## src/rtl/seq_cap_defs.vh

```
// Shared default constants for the Fibonacci sample capture FIFO.
// Guarded so that several files may include it in one compilation.
`ifndef SEQ_CAP_DEFS_VH
`define SEQ_CAP_DEFS_VH

// Sample width; must match the generator output width.
`define SEQ_CAP_DATA_W 16
// FIFO depth in entries; power of two, at least 2.
`define SEQ_CAP_DEPTH  16
// Width of the saturating drop counter.
`define SEQ_CAP_DROP_W 8
// First term emitted by the upstream generator.
`define SEQ_CAP_START  16'd1

`endif

```

## src/rtl/seq_capture_fifo_pkg.sv

```systemverilog
// Shared types, default parameters and helpers for seq_capture_fifo.
package seq_capture_fifo_pkg;

`include "seq_cap_defs.vh"

    localparam int SEQ_DATA_W = `SEQ_CAP_DATA_W;
    localparam int SEQ_DEPTH  = `SEQ_CAP_DEPTH;
    localparam int SEQ_DROP_W = `SEQ_CAP_DROP_W;

    // How many presented samples the sequence checker currently holds.
    typedef enum logic [1:0] {
        HIST_NONE = 2'd0,
        HIST_ONE  = 2'd1,
        HIST_TWO  = 2'd2
    } hist_state_e;

    // Occupancy counter width: must represent 0..depth inclusive.
    function automatic int cnt_width(input int depth);
        return $clog2(depth) + 1;
    endfunction

endpackage

```

## src/rtl/seq_cap_ram.sv

```systemverilog
// Sample storage: DEPTH x DATA_W, one synchronous write port and one
// combinational read port so the FIFO head is available without a read cycle.
// Contents are intentionally not reset.
module seq_cap_ram
    import seq_capture_fifo_pkg::*;
#(
    parameter int DATA_W = SEQ_DATA_W,
    parameter int DEPTH  = SEQ_DEPTH,
    parameter int ADDR_W = $clog2(DEPTH)
) (
    input  logic              clk,
    input  logic              we,
    input  logic [ADDR_W-1:0] waddr,
    input  logic [DATA_W-1:0] wdata,
    input  logic [ADDR_W-1:0] raddr,
    output logic [DATA_W-1:0] rdata
);

    logic [DATA_W-1:0] mem [DEPTH];

    // Write the accepted sample into its slot.
    always_ff @(posedge clk) begin
        if (we) begin
            mem[waddr] <= wdata;
        end
    end

    assign rdata = mem[raddr];

endmodule

```

## src/rtl/seq_capture_fifo.sv

```systemverilog
// seq_capture_fifo: captures Fibonacci generator samples into a FIFO with a
// first-word fall-through valid/ready read port, flags 16-bit wrap of the
// sequence and counts samples dropped while full.
// Optional feature: define SEQ_CAP_CHECK_EN to build the in-line sequence
// checker driving seq_err; otherwise seq_err is tied low.
module seq_capture_fifo
    import seq_capture_fifo_pkg::*;
#(
    parameter int DATA_W = SEQ_DATA_W,
    parameter int DEPTH  = SEQ_DEPTH,
    parameter int DROP_W = SEQ_DROP_W
) (
    input  logic                     clk,
    input  logic                     rst,
    input  logic                     clr,
    input  logic                     cap_en,
    input  logic [DATA_W-1:0]        in_data,
    input  logic                     rd_ready,
    output logic                     rd_valid,
    output logic [DATA_W-1:0]        rd_data,
    output logic [$clog2(DEPTH):0]   count,
    output logic                     full,
    output logic                     wrap_seen,
    output logic [DROP_W-1:0]        drop_cnt,
    output logic                     seq_err
);

    localparam int PTR_W = $clog2(DEPTH);
    localparam int CNT_W = cnt_width(DEPTH);

    logic [PTR_W-1:0]  wr_ptr_reg, wr_ptr_next;
    logic [PTR_W-1:0]  rd_ptr_reg, rd_ptr_next;
    logic [CNT_W-1:0]  count_reg, count_next;
    logic              wrap_reg, wrap_next;
    logic [DATA_W-1:0] last_reg, last_next;
    logic              last_valid_reg, last_valid_next;
    logic [DROP_W-1:0] drop_reg, drop_next;

    logic is_full;
    logic is_empty;
    logic pop;
    logic push;
    logic drop;
    logic wr_en;

    // Full/empty come from the occupancy count; pointers alone are ambiguous.
    assign is_full  = (count_reg == CNT_W'(DEPTH));
    assign is_empty = (count_reg == '0);

    // A pop frees a slot in the same cycle, so a full FIFO may still accept.
    assign pop   = ~is_empty & rd_ready;
    assign push  = cap_en & (~is_full | pop);
    assign drop  = cap_en & is_full & ~pop;
    assign wr_en = push & ~clr;

    seq_cap_ram #(
        .DATA_W (DATA_W),
        .DEPTH  (DEPTH),
        .ADDR_W (PTR_W)
    ) u_ram (
        .clk   (clk),
        .we    (wr_en),
        .waddr (wr_ptr_reg),
        .wdata (in_data),
        .raddr (rd_ptr_reg),
        .rdata (rd_data)
    );

    // Next-state for pointers, occupancy, wrap flag and drop counter; clr wins.
    always_comb begin
        wr_ptr_next     = wr_ptr_reg;
        rd_ptr_next     = rd_ptr_reg;
        count_next      = count_reg;
        wrap_next       = wrap_reg;
        last_next       = last_reg;
        last_valid_next = last_valid_reg;
        drop_next       = drop_reg;
        if (clr) begin
            wr_ptr_next     = '0;
            rd_ptr_next     = '0;
            count_next      = '0;
            wrap_next       = 1'b0;
            last_next       = '0;
            last_valid_next = 1'b0;
            drop_next       = '0;
        end else begin
            if (push) begin
                wr_ptr_next     = wr_ptr_reg + PTR_W'(1);
                last_next       = in_data;
                last_valid_next = 1'b1;
                if (last_valid_reg && (in_data < last_reg)) begin
                    wrap_next = 1'b1;
                end
            end
            if (pop) begin
                rd_ptr_next = rd_ptr_reg + PTR_W'(1);
            end
            if (push && !pop) begin
                count_next = count_reg + CNT_W'(1);
            end else if (pop && !push) begin
                count_next = count_reg - CNT_W'(1);
            end
            if (drop && (drop_reg != {DROP_W{1'b1}})) begin
                drop_next = drop_reg + DROP_W'(1);
            end
        end
    end

    // Capture state registers.
    always_ff @(posedge clk or posedge rst) begin
        if (rst) begin
            wr_ptr_reg     <= '0;
            rd_ptr_reg     <= '0;
            count_reg      <= '0;
            wrap_reg       <= 1'b0;
            last_reg       <= '0;
            last_valid_reg <= 1'b0;
            drop_reg       <= '0;
        end else begin
            wr_ptr_reg     <= wr_ptr_next;
            rd_ptr_reg     <= rd_ptr_next;
            count_reg      <= count_next;
            wrap_reg       <= wrap_next;
            last_reg       <= last_next;
            last_valid_reg <= last_valid_next;
            drop_reg       <= drop_next;
        end
    end

`ifdef SEQ_CAP_CHECK_EN
    // p1 is the most recent presented sample, p2 the one before it.
    hist_state_e       hist_reg, hist_next;
    logic [DATA_W-1:0] p1_reg, p1_next;
    logic [DATA_W-1:0] p2_reg, p2_next;
    logic              err_reg, err_next;

    // Checker history: every sample presented with cap_en counts, even drops.
    always_comb begin
        hist_next = hist_reg;
        p1_next   = p1_reg;
        p2_next   = p2_reg;
        err_next  = err_reg;
        if (clr) begin
            hist_next = HIST_NONE;
            p1_next   = '0;
            p2_next   = '0;
            err_next  = 1'b0;
        end else if (cap_en) begin
            if ((hist_reg == HIST_TWO) && (in_data != (p1_reg + p2_reg))) begin
                err_next = 1'b1;
            end
            p2_next = p1_reg;
            p1_next = in_data;
            case (hist_reg)
                HIST_NONE: hist_next = HIST_ONE;
                HIST_ONE:  hist_next = HIST_TWO;
                default:   hist_next = HIST_TWO;
            endcase
        end
    end

    // Checker state registers.
    always_ff @(posedge clk or posedge rst) begin
        if (rst) begin
            hist_reg <= HIST_NONE;
            p1_reg   <= '0;
            p2_reg   <= '0;
            err_reg  <= 1'b0;
        end else begin
            hist_reg <= hist_next;
            p1_reg   <= p1_next;
            p2_reg   <= p2_next;
            err_reg  <= err_next;
        end
    end

    assign seq_err = err_reg;
`else
    assign seq_err = 1'b0;
`endif

    assign rd_valid  = ~is_empty;
    assign count     = count_reg;
    assign full      = is_full;
    assign wrap_seen = wrap_reg;
    assign drop_cnt  = drop_reg;

endmodule

```

## config.mk

```make
export PLATFORM = ihp-sg13g2
export DESIGN_NAME = seq_capture_fifo
export DESIGN_NICKNAME = d
export VERILOG_FILES = /design/src/rtl/seq_capture_fifo_pkg.sv /design/src/rtl/seq_cap_ram.sv /design/src/rtl/seq_capture_fifo.sv
export VERILOG_INCLUDE_DIRS = /design/src /design/src/rtl
export SDC_FILE = /design/constraint.sdc
export NUM_CORES = 1
export LEC_CHECK = 0
export BUFFER_PORTS_ARGS = -buffer_cell sg13g2_buf_2
export CORE_MARGIN = 20
export CORE_UTILIZATION = 45
export DETAILED_ROUTE_END_ITERATION = 10
export GPL_TIMING_DRIVEN = 0
export HOLD_SLACK_MARGIN = 0.03
export PLACE_DENSITY_LB_ADDON = 0.2
export SLEW_MARGIN = 20
export SYNTH_ARGS = -nofsm -noshare
export SYNTH_HDL_FRONTEND = slang
export SYNTH_SLANG_ARGS = --single-unit
export TNS_END_PERCENT = 20
```

## constraint.sdc

```tcl
create_clock -name clk -period 2 [get_ports clk]
set_input_delay 0.2 -clock clk [delete_from_list [all_inputs] [get_ports clk]]
set_output_delay 0.2 -clock clk [all_outputs]
set_load 0.02 [all_outputs]
```

## ihp-sg13g2_excerpts/config.mk

```make
# From ihp-sg13g2/config.mk (excerpt)
# The design's config.mk overrides what is set with ?=.
export DONT_USE_CELLS += \
sg13g2_lgcp_1 \
sg13g2_sighold \
sg13g2_slgcp_1 \
sg13g2_dfrbp_2
export IO_PLACER_V ?= Metal2
export IO_PLACER_H ?= Metal3
export MIN_ROUTING_LAYER    ?= Metal2
export MAX_ROUTING_LAYER    ?= Metal5
```

## ihp-sg13g2_excerpts/tech.lef

```lef
# From ihp-sg13g2/lef/sg13g2_tech.lef (excerpt)
LAYER Metal2
  TYPE ROUTING ;
  DIRECTION VERTICAL ;
  PITCH 0.48 ;
  WIDTH 0.20 ;
END Metal2
LAYER Metal3
  TYPE ROUTING ;
  DIRECTION HORIZONTAL ;
  PITCH 0.42 ;
  WIDTH 0.20 ;
END Metal3
LAYER Metal4
  TYPE ROUTING ;
  DIRECTION VERTICAL ;
  PITCH 0.48 ;
  WIDTH 0.20 ;
END Metal4
LAYER Metal5
  TYPE ROUTING ;
  DIRECTION HORIZONTAL ;
  PITCH 0.42 ;
  WIDTH 0.20 ;
END Metal5
# From ihp-sg13g2/lef/sg13g2_stdcell.lef (excerpt)
SITE CoreSite
  CLASS CORE ;
  SIZE 0.48 BY 3.78 ;
END CoreSite
```

## ihp-sg13g2_excerpts/setRC.tcl

```tcl
# From ihp-sg13g2/setRC.tcl (excerpt)
# kohm/um and pF/um, for estimates until the routed wires are extracted.
set_layer_rc -layer Metal2 -resistance 2.53519E-03 -capacitance 1.69121E-04
set_layer_rc -layer Metal3 -resistance 1.54329E-03 -capacitance 1.82832E-04
set_layer_rc -layer Metal4 -resistance 6.31424E-04 -capacitance 1.66454E-04
set_layer_rc -layer Metal5 -resistance 6.84051E-04 -capacitance 8.57431E-05
set_wire_rc -signal -resistance 2.07259E-03 -capacitance 1.73072E-04
set_wire_rc -clock -resistance 2.48603E-03 -capacitance 1.44812E-04
```

## ihp-sg13g2_excerpts/cells.lib

```liberty
/* Excerpt of the cell library that the flow read, with its values unchanged. Cells: for some kinds
   of gate, the type with the most instances after synthesis. Some cells of the worst setup path
   after synthesis are included. Some of that path's arcs have their delay table, with only the
   index points near the path's slews and loads. Where several tables fit an arc's edges, the
   slowest sets its delay; tables that set no delay on this path are left out. Everything else is
   left out. */
/* ihp-sg13g2/lib/sg13g2_stdcell_typ_1p20V_25C.lib */
library (sg13g2_stdcell_typ_1p20V_25C) {
  delay_model : table_lookup;
  capacitive_load_unit (1,pf);
  leakage_power_unit : "1pW";
  time_unit : "1ns";
  voltage_unit : "1V";
  input_threshold_pct_fall : 50;
  input_threshold_pct_rise : 50;
  nom_temperature : 25;
  nom_voltage : 1.2;
  output_threshold_pct_fall : 50;
  output_threshold_pct_rise : 50;
  slew_lower_threshold_pct_fall : 20;
  slew_lower_threshold_pct_rise : 20;
  slew_upper_threshold_pct_fall : 80;
  slew_upper_threshold_pct_rise : 80;
  operating_conditions (sg13g2_stdcell_typ_1p20V_25C) {
    process : 1;
    temperature : 25;
    voltage : 1.2;
  }
  lu_table_template (TIMING_DELAY_7x7ds1) {
    variable_1 : input_net_transition;
    variable_2 : total_output_net_capacitance;
  }
  cell (sg13g2_and2_2) {
    area : 10.8864;
    pin (X) {
      direction : "output";
      function : "(A*B)";
      timing () {
        related_pin : "A";
        timing_sense : positive_unate;
        timing_type : combinational;
        cell_rise (TIMING_DELAY_7x7ds1) {
          index_1 ("0.174, 0.3294");
          index_2 ("0.001, 0.0468");
          values ( \
            "0.144467, 0.225039", \
            "0.182449, 0.26686" \
          );
        }
      }
    }
    pin (A) {
      direction : "input";
      capacitance : 0.00253864;
    }
    pin (B) {
      direction : "input";
      capacitance : 0.00255322;
    }
  }
  cell (sg13g2_and4_1) {
    area : 14.5152;
    pin (X) {
      direction : "output";
      function : "(A*B*C*D)";
      timing () {
        related_pin : "B";
        timing_sense : positive_unate;
        timing_type : combinational;
        cell_rise (TIMING_DELAY_7x7ds1) {
          index_1 ("0.0186, 0.0966");
          index_2 ("0.001, 0.0234, 0.039");
          values ( \
            "0.127583, 0.210797, 0.255763", \
            "0.157046, 0.240545, 0.285983" \
          );
        }
      }
    }
    pin (A) {
      direction : "input";
      capacitance : 0.00236977;
    }
    pin (B) {
      direction : "input";
      capacitance : 0.00249579;
    }
    pin (C) {
      direction : "input";
      capacitance : 0.00249119;
    }
    pin (D) {
      direction : "input";
      capacitance : 0.00249915;
    }
  }
  cell (sg13g2_buf_1) {
    area : 7.2576;
    cell_leakage_power : 110.317;
    pin (X) {
      direction : "output";
      function : "A";
    }
    pin (A) {
      direction : "input";
      capacitance : 0.00226339;
    }
  }
  cell (sg13g2_buf_8) {
    area : 23.5872;
    pin (X) {
      direction : "output";
      function : "A";
      timing () {
        related_pin : "A";
        timing_sense : positive_unate;
        timing_type : combinational;
        cell_rise (TIMING_DELAY_7x7ds1) {
          index_1 ("0.0186, 0.0966, 0.174");
          index_2 ("0.001, 0.1872");
          values ( \
            "0.0558704, 0.128711", \
            "0.0936785, 0.167695", \
            "0.118276, 0.194256" \
          );
        }
      }
    }
    pin (A) {
      direction : "input";
      capacitance : 0.00856578;
    }
  }
  cell (sg13g2_dfrbpq_1) {
    area : 48.9888;
    cell_leakage_power : 510.516;
    pin (Q) {
      direction : "output";
      function : "IQ";
      timing () {
        related_pin : "CLK";
        timing_sense : non_unate;
        timing_type : rising_edge;
        cell_fall (TIMING_DELAY_7x7ds1) {
          index_1 ("0.0186, 0.0966");
          index_2 ("0.0234, 0.039");
          values ( \
            "0.209118, 0.243731", \
            "0.246853, 0.281603" \
          );
        }
      }
    }
    pin (CLK) {
      direction : "input";
      capacitance : 0.00276968;
    }
    pin (D) {
      direction : "input";
      capacitance : 0.00141962;
    }
    pin (RESET_B) {
      direction : "input";
      capacitance : 0.00508666;
    }
    ff (IQ,IQN) {
      clear : "RESET_B'";
      clocked_on : "CLK";
      next_state : "D";
    }
  }
  cell (sg13g2_mux2_1) {
    area : 18.144;
    cell_leakage_power : 246.339;
    pin (X) {
      direction : "output";
      function : "(!S*A0)+(S*A1)";
    }
    pin (A0) {
      direction : "input";
      capacitance : 0.00278055;
    }
    pin (A1) {
      direction : "input";
      capacitance : 0.00288461;
    }
    pin (S) {
      direction : "input";
      capacitance : 0.00505031;
    }
  }
  cell (sg13g2_nand2_1) {
    area : 7.2576;
    cell_leakage_power : 81.2456;
    pin (Y) {
      direction : "output";
      function : "!(A*B)";
    }
    pin (A) {
      direction : "input";
      capacitance : 0.00288593;
    }
    pin (B) {
      direction : "input";
      capacitance : 0.00297812;
    }
  }
  cell (sg13g2_nand3_1) {
    area : 9.072;
    pin (Y) {
      direction : "output";
      function : "!(A*B*C)";
      timing () {
        related_pin : "C";
        timing_sense : negative_unate;
        timing_type : combinational;
        cell_fall (TIMING_DELAY_7x7ds1) {
          index_1 ("0.0186, 0.0966");
          index_2 ("0.001, 0.0234, 0.039");
          values ( \
            "0.0571511, 0.192513, 0.285443", \
            "0.0828929, 0.223763, 0.317191" \
          );
        }
      }
    }
    pin (A) {
      direction : "input";
      capacitance : 0.00287977;
    }
    pin (B) {
      direction : "input";
      capacitance : 0.00300949;
    }
    pin (C) {
      direction : "input";
      capacitance : 0.00297917;
    }
  }
  cell (sg13g2_nor2_2) {
    area : 10.8864;
    pin (Y) {
      direction : "output";
      function : "!(A+B)";
      timing () {
        related_pin : "B";
        timing_sense : negative_unate;
        timing_type : combinational;
        cell_rise (TIMING_DELAY_7x7ds1) {
          index_1 ("0.0186, 0.0966");
          index_2 ("0.001, 0.0234");
          values ( \
            "0.0310609, 0.0993172", \
            "0.0515849, 0.133242" \
          );
        }
      }
    }
    pin (A) {
      direction : "input";
      capacitance : 0.00580332;
    }
    pin (B) {
      direction : "input";
      capacitance : 0.00560432;
    }
  }
  cell (sg13g2_o21ai_1) {
    area : 9.072;
    cell_leakage_power : 126.64;
    pin (Y) {
      direction : "output";
      function : "!((A1+A2)*B1)";
    }
    pin (A1) {
      direction : "input";
      capacitance : 0.00337155;
    }
    pin (A2) {
      direction : "input";
      capacitance : 0.0033406;
    }
    pin (B1) {
      direction : "input";
      capacitance : 0.00320963;
    }
  }
  cell (sg13g2_xor2_1) {
    area : 14.5152;
    pin (X) {
      direction : "output";
      function : "(A^B)";
      timing () {
        related_pin : "B";
        timing_sense : positive_unate;
        timing_type : combinational;
        when : "!A";
        cell_fall (TIMING_DELAY_7x7ds1) {
          index_1 ("0.0186, 0.0966");
          index_2 ("0.001, 0.0234");
          values ( \
            "0.0809645, 0.141876", \
            "0.112178, 0.174534" \
          );
        }
      }
    }
    pin (A) {
      direction : "input";
      capacitance : 0.00574527;
    }
    pin (B) {
      direction : "input";
      capacitance : 0.00513561;
    }
  }
}
```

# Yosys cells after proc, flatten, opt, wreduce, memory -nomap -nowiden

Memories as Yosys holds them, arrays and structs flattened.
Cells that the tools add are included.

Bits in registers: 39
Latch bits: 0
Memory bits (writable): 256
Bits in read-only memories: 0
Bits of input ports: 21
Output and inout port bits: 33
Word-level logic and storage cells: 57
Memories kept: 1

Add/subtract/negate cells: 5
Multiply operators: 0
Div/mod/pow operators: 0
Order comparisons: 1
Equality and inequality tests: 2
Shift-type cells: 0
Multiplexer cells: 18
Bitwise gates (word level): 10
Reductions and logical operators: 13

Memory list:

| name      | words | bits a word | rd ports | clocked after Yosys merged registers in | wr ports | line              | text |
|---|---|---|---|---|---|---|---|
| u_ram.mem | 16    | 16          | 1        | 0                                       | 1        | seq_cap_ram.sv:19 | `logic [DATA_W-1:0] mem [DEPTH];` |

Operators with widths:

| kind                                             | number |
|---|---|
| 2-to-1 mux 16 bit                                | 2 |
| less-than comparator 16 bit                      | 1 |
| 2-to-1 mux 4 bit                                 | 4 |
| 2-to-1 mux 8 bit                                 | 2 |
| 2-to-1 mux 5 bit                                 | 3 |
| adder 4 x 1 -> 4 bit, second input constant      | 2 |
| adder 8 x 1 -> 8 bit, second input constant      | 1 |
| inequality test 8 bit, second input constant     | 1 |
| nonzero test 2 bit                               | 4 |
| 2-to-1 mux 1 bit                                 | 7 |
| adder 5 x 1 -> 5 bit, second input constant      | 1 |
| AND 1 bit                                        | 5 |
| == test 5 bit, second input constant             | 1 |
| zero test 5 bit                                  | 1 |
| subtractor 5 x 1 -> 5 bit, second input constant | 1 |
| logical AND 1 bit                                | 4 |
| NOT 1 bit                                        | 4 |
| nonzero test 3 bit                               | 1 |
| zero test 1 bit                                  | 2 |
| AND reduction 2 bit                              | 1 |
| bitwise OR 1 bit                                 | 1 |

# Logic depth before layout (Yosys ltp)

Depth after elaboration: 10
Gate-level depth with buffers: 9
Gate-level depth less buffers: 6

# By module

Synthesis repeated with hierarchy kept, for this count alone.

Cell total of the unflattened synthesis: 998
Area, all modules: 25627.0 um^2

Modules (own cells, without submodules):

| module           | times used | cells an instance | area each (um^2) | sequential area each (um^2) |
|---|---|---|---|---|
| seq_cap_ram      | 1          | 740               | 21758.9          | 12541.1 |
| seq_capture_fifo | 1          | 258               | 3868.1           | 1910.6 |

# Least setup slack after synthesis

OpenSTA, ideal clock, no wires.

Kind: register to register
Start: register count_reg[0] (netlist: count[0])
End: register drop_reg[4] (netlist: drop_cnt[4])
Library setup time: 0.120 ns
Data arrival time: 1.310 ns
Data required time: 1.880 ns
Path slack: 0.570 ns
Cell stages (with the launch flop): 10
Buffers on the path: 3
Clock period less this slack: 1.430 ns
Path through: dfrbpq_1 -> buf_16 -> nor4_2 -> and2_2 -> buf_8 -> and4_1 -> buf_8 -> nand3_1 -> xor2_1 -> nor2_2

Cells in the longest elaborated chain, start to end: 7
Elaborated cells between the ends (all ways): 9
Those cells by class: 1 x eq/ne; 5 x bitwise; 3 x reduce/logical

Ends and longest elaborated chain:

| what                             | line                    | text |
|---|---|---|
| start: declaration               | seq_capture_fifo.sv:33  | `logic [CNT_W-1:0] count_reg, count_next;` |
| start signal: assignment         | seq_capture_fifo.sv:122 | `count_reg <= count_next;` |
| zero test 5 bit                  | seq_capture_fifo.sv:48  | `assign is_empty = (count_reg == '0);` |
| NOT 1 bit                        | seq_capture_fifo.sv:51  | `assign pop = ~is_empty & rd_ready;` |
| AND 1 bit                        | seq_capture_fifo.sv:51  |  |
| NOT 1 bit                        | seq_capture_fifo.sv:53  | `assign drop = cap_en & is_full & ~pop;` |
| AND 1 bit (*)                    | seq_capture_fifo.sv:53  |  |
| logical AND 1 bit (*)            | seq_capture_fifo.sv:103 | `if (drop && (drop_reg != {DROP_W{1'b1}})) begin` |
| nonzero test 2 bit (no line) (*) | -                       |  |
| end signal: assignment           | seq_capture_fifo.sv:126 | `drop_reg <= drop_next;` |
| end: declaration                 | seq_capture_fifo.sv:37  | `logic [DROP_W-1:0] drop_reg, drop_next;` |

Mark *: on every way between the ends. The rest lies on a longest branch, timed or not.
A chain may end at the register's enable or synchronous reset.

# Worst setup path in the final report

Start: register count_reg[2] (netlist: count[2])
End: memory u_ram.mem[7][14] (netlist bit)

Cells in the longest elaborated chain, start to end: 8
Elaborated cells between the ends (all ways): 10
Those cells by class: 1 x eq/ne; 2 x mux; 6 x bitwise; 1 x reduce/logical

Ends and longest elaborated chain:

| what                                       | line                   | text |
|---|---|---|
| zero test 5 bit                            | seq_capture_fifo.sv:48 |  |
| NOT 1 bit                                  | seq_capture_fifo.sv:51 |  |
| AND 1 bit                                  | seq_capture_fifo.sv:51 |  |
| bitwise OR 1 bit (*)                       | seq_capture_fifo.sv:52 | `assign push = cap_en & (~is_full \| pop);` |
| AND 1 bit (*)                              | seq_capture_fifo.sv:52 |  |
| AND 1 bit (*)                              | seq_capture_fifo.sv:54 | `assign wr_en = push & ~clr;` |
| 2-to-1 mux 1 bit (*)                       | seq_cap_ram.sv:23      | `if (we) begin` |
| 2-to-1 mux 1 bit (implied by the code) (*) | seq_cap_ram.sv:24      | `mem[waddr] <= wdata;` |
| end: declaration                           | seq_cap_ram.sv:19      |  |

Marks and branches as above.

# The excerpt's cells in the synthesized netlist

Instances and area:

| cell type        | number | area (um^2) |
|---|---|---|
| dfrbpq_1         | 295    | 14451.7 |
| mux2_1           | 195    | 3538.1 |
| nand2_1          | 117    | 849.1 |
| o21ai_1          | 73     | 662.3 |
| buf_1            | 55     | 399.2 |
| xor2_1           | 11     | 159.7 |
| nand3_1          | 8      | 72.6 |
| buf_8            | 4      | 94.3 |
| and4_1           | 3      | 43.5 |
| and2_2           | 1      | 10.9 |
| nor2_2           | 1      | 10.9 |
| other types (23) | 271    | 4891.4 |
| total            | 1034   | 25183.6 |

# Worst setup path after synthesis, arc by arc

OpenSTA, ideal clock, no wires.

Kind: register to register
Clock arrival at the launching flip-flop: 0.0000 ns

Arc by arc:

| cell type | pins   | edge in and out | input slew (ns) | output load (pF) | arc delay (ns) | arrival at the output (ns) |
|---|---|---|---|---|---|---|
| dfrbpq_1  | CLK->Q | rise->fall      | 0.0000          | 0.0368           | 0.2297         | 0.2297 |
| buf_16    | A->X   | fall->fall      | 0.1184          | 0.0288           | 0.1122         | 0.3419 |
| nor4_2    | A->Y   | fall->rise      | 0.0250          | 0.0176           | 0.2129         | 0.5548 |
| and2_2    | A->X   | rise->rise      | 0.2076          | 0.0144           | 0.1765         | 0.7313 |
| buf_8     | A->X   | rise->rise      | 0.0540          | 0.0367           | 0.0871         | 0.8184 |
| and4_1    | B->X   | rise->rise      | 0.0331          | 0.0087           | 0.1617         | 0.9802 |
| buf_8     | A->X   | rise->rise      | 0.0609          | 0.0144           | 0.0817         | 1.0618 |
| nand3_1   | C->Y   | rise->fall      | 0.0228          | 0.0050           | 0.0831         | 1.1449 |
| xor2_1    | B->X   | fall->fall      | 0.0865          | 0.0055           | 0.1205         | 1.2654 |
| nor2_2    | B->Y   | fall->rise      | 0.0633          | 0.0014           | 0.0442         | 1.3096 |

Data arrival time: 1.3096 ns
Data required time: 1.8797 ns
Path slack: 0.5701 ns

==> results summary <==
Clock-pin slew was measured on the worst setup and hold paths at 30 ps. The slew at the pin closest to its max-slew limit is 283 ps. Counting distinct cell types in the post-synthesis netlist gives 34. The via density per instance came out at 6.05. The Metal2 routed wirelength after detailed routing is 26500 µm. The number of placed instances, taps included came out at 1423.

Measured along the y axis, the die boundary spans 277 µm. The post-synthesis area per instance came out at 24.4 µm². The maximum clock rate came out at 525 MHz.

Before antenna repair, the detailed router went through 5 iterations. The leading register cell type out of synthesis is sg13g2_dfrbpq_1. At the worst endpoint, the required time is 2190 ps.

The floorplan has 61 rows. The initial standard-cell utilization of the core is 46.2%. The number of max-fanout violations in the final report came out at 0.

In this run the power density over the cells is 531 nW/µm². The number of maximum-capacitance violations is 0. The final setup skew is 10.7 ps.

Dividing the detail-routed wire length by the instance count gives 35.4 µm. The flip-flop and latch count after synthesis is 295. Of all cell types, the one taking the most synthesized area is sg13g2_dfrbpq_1. The overall power consumption came out at 16.1 mW. The total routing resource utilization after global routing is 8.96%. The HPWL after detailed placement is 40500 µm. The residual DRC count is 0. The largest net degree at the start of global routing is 9. The clock period minus final worst setup slack came out at 1900 ps. The width of the die came out at 277 µm. The number of slew-limit violations in the final report is 0.

The commonest cells after synthesis are 295 x sg13g2_dfrbpq_1, 195 x sg13g2_mux2_1, 117 x sg13g2_nand2_1, 79 x sg13g2_mux4_1, 73 x sg13g2_o21ai_1. The cell area after layout came out at 30400 µm². In this run the most critical hold path is launched from in_data[2]. The critical path starts at count[2]. The largest fanout on the critical path is 8. The register area share after synthesis is 57.4%. The H-tree generated during clock tree synthesis spans 3 levels.

The number of I/O port buffers is 38. Synthesis handed over a netlist of 1034 instances. The first-iteration detailed-routing DRC count came out at 346. The number of endpoints with negative hold slack in the final report came out at 0. The total clock buffers created by CTS is 46. The number of standard cells in the final layout excluding fillers came out at 1474. STA classifies the critical path endpoint as a register. After layout, the worst path uses 95.2% of the clock period. The area of the die came out at 76500 µm².

The startpoint identified for the worst register-to-register timing path is count[2]. The total detailed-routing wirelength is 52200 µm. The post-layout utilization of the core is 55.8%. Ranked by total cell area, the synthesized netlist is headed by sg13g2_dfrbpq_1 57%, sg13g2_mux2_1 14%, sg13g2_mux4_1 12%, sg13g2_nand2_1 3.4%, sg13g2_o21ai_1 2.6%.

The via count of the first global-routing pass is 9679. The most numerous cell type found on the critical path is sg13g2_buf_2. The Metal4 routed wirelength is 693 µm. The netlist area before placement is 25200 µm². The normalized max-slew margin came out at 88.7%. The post-layout net count is 1493. The first global-routing pass estimated 76600 µm of wire. The TritonCTS clock tree is built. At the end of routability-driven placement, the weighted congestion stood at 0.493. The repair_antennas step left the layout with diodes totalling 0. The synthesized design devotes to its leading area cell type 57.4% of total area.

For this design, the slowest cell found on the critical path is sg13g2_buf_1. For this run the aggregate overflow at the end of global routing stands at 0. The number of top-level pins is 54. The count of synthesis-stage warnings from yosys is 1. The insertion delay of the later-clocked pin in the worst-skew pair is 310 ps. The kind of start point of the critical path is a register. The min-delay analysis places its worst path in the category primary input to register. For this block, the via count after detailed routing is 8919. The growth of design area from synthesis to finish came out at 20.6%. The critical path is of the register to register type. The initial antenna violation count is 0. The clock passes through at most 3 buffers.

Walking the worst path, the cells encountered are buf_4, buf_1, nor4_2, and2_2, buf_8, buf_2, nor4_2, buf_2, nand2b_1, buf_2, buf_1, mux2_1. The number of tap cells inserted is 0. The number of fillers in the final layout is 2741. The cell chosen for the clock root is sg13g2_buf_8. The leading cell type by number of instances after synthesis is sg13g2_dfrbpq_1. The count of nets left with antenna violations once routing finished came out at 0. The worst-case IR drop observed on VDD is 7.11 mV. The delay of the slowest cell on the worst path is 240 ps. The cell area reported after detailed placement came out at 28100 µm². The static leakage power is 1720 nW. The flip-flop count of the largest register, all copies and words added is 256. The total clock sinks is 295.

The flow ran to the end, and the final reports show no timing, DRC or antenna violations. Hold is met by 78.2 ps. The core area came out at 54500 µm². The total of endpoints with negative setup slack in the final report is 0.

Of the cells placed in the final design, the portion with a size suffix greater than 1 is 12.9%. Setup repair after global routing could not meet its margin everywhere. Wire segments on Metal3 add up to 25000 µm in the final route. Data arrives at the worst endpoint at 2090 ps.
==> power by group <==
part / switching (mW) / internal [mW]
clock network: 1.75 / 3.23
logic: 1.00 / 1.25
registers: 0.181 / 8.71
total: 2.93 / 13.2
==> what timing repair did <==
| action | CTS | global route |
|---|---|---|
| setup buffers | 1 | 1 |
| setup endpoints to repair | 151 | 144 |
| gates resized for setup | 44 | 30 |
| pin swaps | 1 | 2 |
| hold buffers | 0 | 0 |
==> critical path, delay by kind of cell, from the launching register on <==
kind                   cells  cell delay, ps
buffers and inverters      7             870
and+or+nand+nor            4             500
DFF                        1             180
muxes                      1             210
==> metal layers <==
layer   global-route usage (%)  vias to the layer above  share of wire [%]
Metal1                       -                     4631                  -
Metal3                    15.5                      101                 48
Metal5                       0                        -                  0
Metal4                  0.0730                        0                1.3
Metal2                    20.7                     4187                 51
==> cells by family after synthesis <==
group	count (synthesis)	synth area share [%]
DFF	295	57.4
muxes	274	26.0
and+or+nand+nor	215	7.17
buffers and inverters	121	4.34
AOI/OAI and AO/OA	110	4.06
xor gates and xnor gates	17	0.980
other	2	0.0576
==> final timing paths <==
| check | to | cells after the start | slack, ps |
|---|---|---|---|
| setup / recovery | u_ram.mem[7][14] | 12 | 100 |
| hold / removal | last_reg[2] | 3 | 80 |
| setup reg to reg | u_ram.mem[7][14] | 12 | 100 |
| hold reg to reg | u_ram.mem[13][3] | 2 | 280 |
| max in group asynchronous | drop_cnt[0] | 5 | 930 |
| min in group asynchronous | wr_ptr_reg[1] | 2 | 160 |
==> per-stage QoR <==
step	setup TNS [ps]	setup slack, ps
detailed placement	-17960	-462
floorplan	0	570
CTS	0	3.78
finish	0	96.1
global route	-101	-20.0
global placement	0	111
==> area by class of cell <==
class	count	area (µm²)	share of cell area [%]
Inverter	19	103	0.341
Clock buffer	49	2030	6.67
Sequential cell	295	14500	47.6
Tie cell	257	1870	6.14
Buffer	101	1000	3.29
Timing Repair Buffer	136	1290	4.25
Multi-Input combinational cell	616	9620	31.7
Clock inverter	1	5.44	0.0179
==> cells in the final DEF, fill, tap and decap left out, types with 4 or more instances in the layout <==
master / n
sg13g2_a21oi_1: 28
sg13g2_a22oi_1: 6
sg13g2_and3_1: 4
sg13g2_buf_1: 104
sg13g2_buf_16: 41
sg13g2_buf_2: 95
sg13g2_buf_4: 27
sg13g2_buf_8: 19
sg13g2_dfrbpq_1: 294
sg13g2_inv_1: 20
sg13g2_mux2_1: 195
sg13g2_mux4_1: 79
sg13g2_nand2_1: 117
sg13g2_nand2b_1: 16
sg13g2_nand3_1: 8
sg13g2_nand4_1: 7
sg13g2_nor2_1: 28
sg13g2_nor2b_1: 14
sg13g2_nor3_1: 4
sg13g2_nor4_2: 5
sg13g2_o21ai_1: 73
sg13g2_tiehi: 256
sg13g2_xnor2_1: 6
sg13g2_xor2_1: 11
(Power assumes the default switching activity.)
